`src/rtl/writeback_queue_pkg.sv`:
```
// writeback_queue_pkg
//   Shared widths and entry type for the writeback path. Used by the
//   writeback queue and the 8x19 register file it feeds.
package writeback_queue_pkg;

  localparam int DATA_W    = 19;  // register data width
  localparam int ADDR_W    = 3;   // register index width (8 registers)
  localparam int WBQ_DEPTH = 4;   // pending-write FIFO depth
  localparam int PTR_W     = 2;   // FIFO pointer width, wraps modulo WBQ_DEPTH
  localparam int CNT_W     = 3;   // occupancy width, holds 0..WBQ_DEPTH

  // One pending register write.
  typedef struct packed {
    logic [ADDR_W-1:0] dest;
    logic [DATA_W-1:0] data;
  } wbq_entry_t;

  // Identifies which result source won the last accepted transfer.
  typedef enum logic {
    SRC_ALU = 1'b0,
    SRC_MEM = 1'b1
  } wbq_src_e;

endpackage

```
`src/rtl/wbq_rr_arbiter.sv`:
```
// wbq_rr_arbiter
//   Two-source round-robin grant for the writeback queue. A lone requester
//   is always granted; on a tie the source that did not win the last
//   accepted transfer wins. The history only advances on an accepted
//   transfer, so a stalled grant stays put.
// Ports:
//   clk, reset           clock, asynchronous active-high reset
//   req_alu, req_mem     source requests (valid)
//   accept               a granted request was transferred this cycle
//   grant_alu, grant_mem combinational grants, at most one high
module wbq_rr_arbiter
  import writeback_queue_pkg::*;
(
  input  logic clk,
  input  logic reset,
  input  logic req_alu,
  input  logic req_mem,
  input  logic accept,
  output logic grant_alu,
  output logic grant_mem
);

  wbq_src_e last_src_q, last_src_d;

  always_comb begin
    grant_alu  = req_alu && (!req_mem || (last_src_q == SRC_MEM));
    grant_mem  = req_mem && (!req_alu || (last_src_q == SRC_ALU));
    last_src_d = last_src_q;
    if (accept) begin
      last_src_d = grant_alu ? SRC_ALU : SRC_MEM;
    end
  end

  // Reset pretends MEM won last so that ALU is favoured on the first tie.
  always_ff @(posedge clk or posedge reset) begin
    if (reset) begin
      last_src_q <= SRC_MEM;
    end else begin
      last_src_q <= last_src_d;
    end
  end

endmodule

```
`src/rtl/writeback_queue.sv`:
```
// writeback_queue
//   4-entry FIFO of pending register writes fed by an ALU and a memory
//   result source, drained in order into the register file write port,
//   with a bypass lookup of the pending writes.
// Ports:
//   clk, reset                          clock, asynchronous active-high reset
//   alu_valid/alu_dest/alu_data/alu_ready  ALU result handshake
//   mem_valid/mem_dest/mem_data/mem_ready  memory result handshake
//   wb_hold                             stalls draining while high
//   r3/write_data/register_write        register file write port (head entry)
//   fwd_addr/fwd_hit/fwd_data           bypass lookup, youngest match wins
//   count/full/empty                    occupancy status
module writeback_queue
  import writeback_queue_pkg::*;
(
  input  logic              clk,
  input  logic              reset,
  input  logic              alu_valid,
  input  logic [ADDR_W-1:0] alu_dest,
  input  logic [DATA_W-1:0] alu_data,
  output logic              alu_ready,
  input  logic              mem_valid,
  input  logic [ADDR_W-1:0] mem_dest,
  input  logic [DATA_W-1:0] mem_data,
  output logic              mem_ready,
  input  logic              wb_hold,
  output logic [ADDR_W-1:0] r3,
  output logic [DATA_W-1:0] write_data,
  output logic              register_write,
  input  logic [ADDR_W-1:0] fwd_addr,
  output logic              fwd_hit,
  output logic [DATA_W-1:0] fwd_data,
  output logic [CNT_W-1:0]  count,
  output logic              full,
  output logic              empty
);

  logic [PTR_W-1:0] rd_ptr_q, rd_ptr_d;
  logic [PTR_W-1:0] wr_ptr_q, wr_ptr_d;
  logic [CNT_W-1:0] count_q, count_d;
  wbq_entry_t       entry_q [WBQ_DEPTH];

  logic       grant_alu, grant_mem;
  logic       space, enq, deq, alu_fire, mem_fire;
  wbq_entry_t new_entry, head;

  assign count = count_q;
  assign empty = (count_q == '0);
  assign full  = (count_q == CNT_W'(WBQ_DEPTH));

  // Write port: head entry, zeroed when nothing is pending.
  assign head           = entry_q[rd_ptr_q];
  assign register_write = !empty && !wb_hold;
  assign r3             = empty ? '0 : head.dest;
  assign write_data     = empty ? '0 : head.data;
  assign deq            = register_write;

  // A full queue still has room when the head leaves this same edge.
  // Readys are forced low while reset is held.
  assign space = !reset && (!full || deq);

  wbq_rr_arbiter u_arb (
    .clk       (clk),
    .reset     (reset),
    .req_alu   (alu_valid),
    .req_mem   (mem_valid),
    .accept    (enq),
    .grant_alu (grant_alu),
    .grant_mem (grant_mem)
  );

  assign alu_ready = space && grant_alu;
  assign mem_ready = space && grant_mem;
  assign alu_fire  = alu_valid && alu_ready;
  assign mem_fire  = mem_valid && mem_ready;
  assign enq       = alu_fire || mem_fire;
  assign new_entry = alu_fire ? wbq_entry_t'({alu_dest, alu_data})
                              : wbq_entry_t'({mem_dest, mem_data});

  always_comb begin
    rd_ptr_d = rd_ptr_q;
    wr_ptr_d = wr_ptr_q;
    count_d  = count_q;
    if (deq) rd_ptr_d = rd_ptr_q + PTR_W'(1);
    if (enq) wr_ptr_d = wr_ptr_q + PTR_W'(1);
    if (enq && !deq) count_d = count_q + CNT_W'(1);
    if (deq && !enq) count_d = count_q - CNT_W'(1);
  end

  always_ff @(posedge clk or posedge reset) begin
    if (reset) begin
      rd_ptr_q <= '0;
      wr_ptr_q <= '0;
      count_q  <= '0;
    end else begin
      rd_ptr_q <= rd_ptr_d;
      wr_ptr_q <= wr_ptr_d;
      count_q  <= count_d;
    end
  end

  // Payload storage needs no reset: occupancy is derived from count/pointers.
  always_ff @(posedge clk) begin
    if (enq) begin
      entry_q[wr_ptr_q] <= new_entry;
    end
  end

  // Per-slot match: a slot is occupied when its age from the head is below
  // count. Only already-stored entries are seen, never this cycle's enqueue.
  logic [WBQ_DEPTH-1:0] slot_hit;
  genvar gi;
  generate
    for (gi = 0; gi < WBQ_DEPTH; gi++) begin : g_slot
      logic [PTR_W-1:0] age;
      assign age          = PTR_W'(gi) - rd_ptr_q;
      assign slot_hit[gi] = ({1'b0, age} < count_q) && (entry_q[gi].dest == fwd_addr);
    end
  endgenerate

  // Walk oldest to youngest so the youngest match is the one left standing.
  logic [PTR_W-1:0] fwd_idx;
  always_comb begin
    fwd_hit  = 1'b0;
    fwd_data = '0;
    fwd_idx  = '0;
    for (int k = 0; k < WBQ_DEPTH; k++) begin
      fwd_idx = rd_ptr_q + PTR_W'(k);
      if (slot_hit[fwd_idx]) begin
        fwd_hit  = 1'b1;
        fwd_data = entry_q[fwd_idx].data;
      end
    end
  end

endmodule

```
`config.mk`:
```
export PLATFORM = asap7
export DESIGN_NAME = writeback_queue
export DESIGN_NICKNAME = d
export VERILOG_FILES = /design/src/rtl/writeback_queue_pkg.sv /design/src/rtl/wbq_rr_arbiter.sv /design/src/rtl/writeback_queue.sv
export SDC_FILE = /design/constraint.sdc
export NUM_CORES = 1
export LEC_CHECK = 0
export ABC_AREA = 0
export BUFFER_PORTS_ARGS = -buffer_cell BUFx2_ASAP7_75t_R
export CORE_ASPECT_RATIO = 0.7
export CORE_MARGIN = 3
export CORE_UTILIZATION = 50
export CORNER = WC
export DETAILED_ROUTE_END_ITERATION = 8
export PLACE_DENSITY = 0.79
export SLEW_MARGIN = 10
export SYNTH_ARGS = -nofsm -noshare
export SYNTH_HDL_FRONTEND = slang
export SYNTH_SLANG_ARGS = --single-unit
```
`constraint.sdc`:
```
# times in ps, capacitances in fF
create_clock -name clk -period 890 [get_ports clk]
set_input_delay 44.5 -clock clk [delete_from_list [all_inputs] [get_ports clk]]
set_output_delay 44.5 -clock clk [all_outputs]
set_load 1 [all_outputs]
```
# Word level (Yosys, flattened, before mapping)
# Memory sizes are Yosys's and may differ from the RTL's.
# Index checks and enable logic that the tools add are counted.
[totals] reg_bits=8 latch_bits=0 ram_bits=88 romBits=0 input_bits=52 output_inout_bits=50 wordCells=81 memories=1
[op_classes] add_sub_neg=10 n_mul=0 n_div=0 magnitude_cmp=8 eq_ne=5 shift=0 mux=24 n_bitwise=1 n_reduce_logical=28
[mem_list] name="entry_q" depth=4 word_bits=22 rd=8 rd_clocked_by_memory_dff=0 wr=1 line="writeback_queue.sv:41" text="wbq_entry_t entry_q [WBQ_DEPTH];"
[op_table] operator="$mux 19" n=5
[op_table] operator="$mux 22" n=1
[op_table] operator="$logic_and 1x1->1" n=14
[op_table] operator="$eq 3x3->1" n=4
[op_table] operator="$lt 2x3->1" n=4
[op_table] operator="$lt 2x3->1 const B" n=4
[op_table] operator="$mux 1" n=11
[op_table] operator="$mux 3" n=3
[op_table] operator="$bmux 1 s2" n=4
[op_table] operator="$logic_not 1->1" n=8
[op_table] operator="$add 2x1->2 const B" n=2
[op_table] operator="$add 2x2->2 const B" n=2
[op_table] operator="$logic_or 1x1->1" n=4
[op_table] operator="$sub 1x2->2 const A" n=2
[op_table] operator="$sub 2x2->2 const A" n=2
[op_table] operator="$add 3x1->3 const B" n=1
[op_table] operator="$eq 3x3->1 const B" n=1
[op_table] operator="$logic_not 3->1" n=1
[op_table] operator="$sub 3x1->3 const B" n=1
[op_table] operator="$reduce_bool 2->1" n=1
[op_table] operator="$not 1->1" n=1

# Longest topological paths before layout
[depth] depth_word=11 ltp_mapped=10 depth_no_buf=8

# Hierarchy
# From an unflattened synthesis, not the netlist that was laid out.
[hier_totals] hier_cells=925 area_unflattened_um2=108.154
[modules_own_cells] module="writeback_queue" instances=1 cells_each=915 area_each_um2=106.973 seq_area_each_um2=28.314
[modules_own_cells] module="wbq_rr_arbiter" instances=1 cells_each=10 area_each_um2=1.181 seq_area_each_um2=0.379

# Worst setup path after synthesis
# No wires, ideal clock.
[synth_path] kind="register -> output" from="reg rd_ptr_q[1]" to="out fwd_data[10]" arrival_time_ps=479.9 required_ps=845.5 setup_slack_ps=365.6 stages_incl_launch_ff=8 path_buffers=2 path_cell_list="DFFASRHQNx1 -> BUFx2 -> AND3x1 -> OA211x2 -> OR4x2 -> BUFx4f -> AO32x1 -> OA222x2"
[synth_between] elab_chain_cells=9 elab_cells_between_ends=28 cone_classes="7 x add/sub; 4 x order compare; 12 x mux; 4 x reduce/logical; 1 x memory"
[synth_rtl] item="start: declaration" line="writeback_queue.sv:38" text="logic [PTR_W-1:0] rd_ptr_q, rd_ptr_d;"
[synth_rtl] item="start signal: assignment" line="writeback_queue.sv:96" text="rd_ptr_q <= rd_ptr_d;"
[synth_rtl] item="$sub 1x2->2 or $sub 2x2->2 (tied branches)" line="writeback_queue.sv:116" text="assign age = PTR_W'(gi) - rd_ptr_q;"
[synth_rtl] item="$lt 2x3->1" line="writeback_queue.sv:117" text="assign slot_hit[gi] = ({1'b0, age} < count_q) && (entry_q[gi].dest == fwd_addr);"
[synth_rtl] item="$logic_and 1x1->1" line="writeback_queue.sv:117"
[synth_rtl] item="$bmux 1 s2" line="writeback_queue.sv:129" text="if (slot_hit[fwd_idx]) begin"
[synth_rtl] item="$mux 1 (implied by the code)" line="writeback_queue.sv:129"
[synth_rtl] item="$mux 19 (3 in series)" line="writeback_queue.sv:129"
[synth_rtl] item="$mux 19 (*)" line="writeback_queue.sv:129"
[synth_rtl] item="end: declaration" line="writeback_queue.sv:32" text="output logic [DATA_W-1:0] fwd_data,"
# Mark *: on every way between the ends. The rest lies on a longest branch, timed or not. The select of a mux whose other input is x is not followed.

# Worst setup path after layout
[layout_path] from="reg count_q[1], in the netlist count[1]" to="out fwd_data[5]"
[layout_between] elab_chain_cells=8 elab_cells_between_ends=20 cone_classes="4 x order compare; 12 x mux; 4 x reduce/logical"
[layout_rtl] item="start: declaration" line="writeback_queue.sv:40" text="logic [CNT_W-1:0] count_q, count_d;"
[layout_rtl] item="start signal: assignment" line="writeback_queue.sv:98" text="count_q <= count_d;"
[layout_rtl] item="$lt 2x3->1" line="writeback_queue.sv:117"
[layout_rtl] item="$logic_and 1x1->1" line="writeback_queue.sv:117"
[layout_rtl] item="$bmux 1 s2" line="writeback_queue.sv:129"
[layout_rtl] item="$mux 1 (implied by the code)" line="writeback_queue.sv:129"
[layout_rtl] item="$mux 19 (3 in series)" line="writeback_queue.sv:129"
[layout_rtl] item="$mux 19 (*)" line="writeback_queue.sv:129"
# Marks and branches as above.

==> run summary <==
Worst-skew pair later-pin latency = 96 ps
Top post-synthesis cells by area = DFFHQNx1 24%, OA21x2 18%, NAND2x1 16%
Crit path DAT = 803 ps
Share of post-route cells with drive strength above 1 = 0.465
Vias/cell = 7.66
Iteration-0 DRC Markers = 168
Pin count of the biggest net entering global routing = 93
Worst Setup SP = count[1]
GR Util M3 = 0.0961
Die ar. = 429 µm²
Slew Limit Headroom = 0.186
Yosys cell types = 41
DRT M2 WL = 1120 µm
XOR/XNOR Fraction of Synth Area = 0.0284
Final design instance area without fill = 114 µm²
Worst min-delay path class = primary input to flop
Worst-Margin Slew = 260 ps
Clock Path Buffers = 2
FF-to-FF Start = count[1]
Post-DP HPWL = 1870 µm
Crit path kind = flop to primary output
Synth Warn # = 1
Worst VDD drop = 2.88 mV
RSZ-0062 raised after global routing = false
Sequential Power Share = 0.240
Fin cells = 1068
Routed WL = 2460 µm
Total track usage = 0.0668
NumNets Final = 1028
Total grt overflow = 0
Adder-Cell Fraction of Synth Area = 0.00245
CP top delay family = compound AO/OA/AOI/OAI gates
Area Growth Syn to Fin = 6.69%
M4 WL post-DR = 376 µm
Post-synthesis sequential area ratio = 0.268
Synth Flop Type = DFFHQNx1
Die H = 18.3 µm
Final critical-path share of the clock period = 0.952
DRC violations left = 0
Simple-gate share of the synthesized area = 0.293
Setup violators final = 0
CTS root buffer = BUFx4
GR Util M4 = 0.0311
Sw Ratio = 0.407
PostCTS Resize Cnt = 0
Synth top area share = 0.239
Slowest stage delay, CP = 165 ps
Number of H-tree levels = 3
M2 Track Usage GR = 0.186
Starting Density = 0.518
Slowest-stage cell, CP = DFFASRHQNx1
Startpoint Class = flop
End of the critical path = fwd_data[5]
Outcome = complete, no violations
Ant diodes = 0
Switching power = 0.410 mW
Core Region = 207 µm²
GP Congestion = 0.548
First-pass GRT wire length = 3760 µm
Layout Skew = 7.01 ps
TritonCTS clock tree = done
I/O pin count = 102
Mean Syn Cell Area = 0.116 µm²
Routed vias = 8177
Post-route setup TNS = 0 ps
CTS Buf Count = 9
Final Hold Fails = 0
Mapped Cells = 921
Cell breakdown of the critical path = NAND3x2, AND4x1, OA211x2, AO211x2, AO22x2, NOR2x1, OA222x2, BUFx2
Die extent in x = 23.5 µm
Register area = 28.7 µm²
ANT nets after route = 0
Fin crit period = 847 ps
Placed Cells = 1050
CTS sink count = 96
Fillers = 1070
Port bufs = 101
Synth area leader = DFFHQNx1
Buf/Inv on CP = 1
Worst Reg-to-Reg Cells = 7
Hold Crit Start = mem_valid
# rows = 44
DR WL/cell = 2.31 µm
#FFs+latches synth = 96
M3 wire length = 891 µm
Max Cap Violations = 0
Clock power frac = 0.071
Vias in the first global route = 6944
Syn Std Cell Area = 107 µm²
R2R setup slack = 249 ps
Largest family of logic cells by synthesized area = compound AO/OA/AOI/OAI gates
Commonest cells after routing, fill and taps aside = 199 x NAND2x1, 190 x OA21x2, 109 x BUFx2
TritonRoute pass-1 iters = 4
Async SR Flop Fraction = 0.0833
Leakage = 1270 nW
Worst Path Required = 846 ps
GRT Max-Usage Layer = M2
RR Endpoint = entry_q[1][9]
Pwr/cell area = 8800 nW/µm²
Internal power = 0.595 mW
Commonest non-fill, non-tap cell in the layout = NAND2x1
Hold path cells = 3
CP Capture Type = primary output
Dpl cell area = 112 µm²
Area of the multi-input gates = 70.0 µm²
Crit path depth = 8
Post-synthesis compound-gate area fraction = 0.330
Fin. max-slew vios = 0
Clock slew at reported path FFs = 43 ps
Fmax = 1180 MHz
Combinational share of power = 0.689
Crit-path max FO = 20
==> worst reg2reg max path, stage by stage, from the launching register on <==
cell and delay [ps]:
DFFASRHQNx1 165, NAND2x2 55, OA31x2 69, OAI21x1 48
OR3x1 127, BUFx6f 87, NAND2x1 37, OA21x2 35
==> what timing repair did <==
| action | 4_1_cts | 5_1_grt |
|---|---|---|
| hold buffers | 3 | 0 |
| setup buffers | 0 | 0 |
| endpoints found under the hold margin | 9 | 0 |
==> logic make-up (layout without fill, tap and decap cells) <==
| logic type | count (synthesis) | after routing |
|---|---|---|
| fa+ha+maj | 2 | 2 |
| simple gates | 352 | 352 |
| xor+xnor | 19 | 19 |
| flops | 96 | 96 |
| compound gates | 335 | 335 |
| other cells | 1 | 8 |
| buf+inv | 116 | 168 |
==> registers in the layout, indices dropped and copies added (netlist names) <==
name and cells:
count 3, entry_q 88, rd_ptr_q 2, u_arb.last_src_q 1
wr_ptr_q 2
==> how the worst min path moves through the flow <==
stage                       endpoint
CTS                 u_arb.last_src_q
global route        u_arb.last_src_q
finish              u_arb.last_src_q
detailed placement          count[0]
global placement            count[0]
floorplan                   count[0]
==> Yosys cell counts, types with 10 or more instances <==
master and instances:
NAND2x1 199, OA21x2 190, DFFHQNx1 88, AO21x1 87, AND2x2 67, BUFx2 64
NOR2x1 60, INVx1 33, OA222x2 20, AO32x1 18, XNOR2x2 10
==> stage by stage <==
step | setup WS, ps | hold slack (ps) | util | power, mW
finish | 42.8 | 10.7 | 0.552 | 1.01
global route | 16.3 | 3.28 | 0.552 | 1.05
CTS | 49.3 | 6.69 | 0.552 | 1.01
detailed placement | 161 | 82.6 | 0.540 | 0.942
global placement | 173 | 82.5 | 0.540 | 0.935
floorplan | 366 | 45.7 | - | 0.833
==> area by class of cell <==
class,count,share of cell area
Tie cell,8,0.00306
Sequential cell,96,0.251
Multi-Input combinational cell,708,0.612
Timing Repair Buffer,116,0.0766
Inverter,37,0.0154
Clock buffer,15,0.0197
Tap cell,88,0.0224
==> power by group through the flow <==
stage	clock network, mW	logic, mW	registers, mW
after floorplan	0	0.600	0.233
after global placement	0	0.689	0.246
after detailed placement	0	0.696	0.246
after CTS	0.0716	0.698	0.241
after global routing	0.0746	0.732	0.246
final	0.0710	0.694	0.242
==> metal layers <==
layer / vias to the layer above / share of wire
M7: - / 0
M6: 0 / 0
M5: 0 / 0.031
M4: 65 / 0.15
M3: 526 / 0.36
M2: 4355 / 0.45
M1: 3231 / -
(Power assumes the default switching activity.)
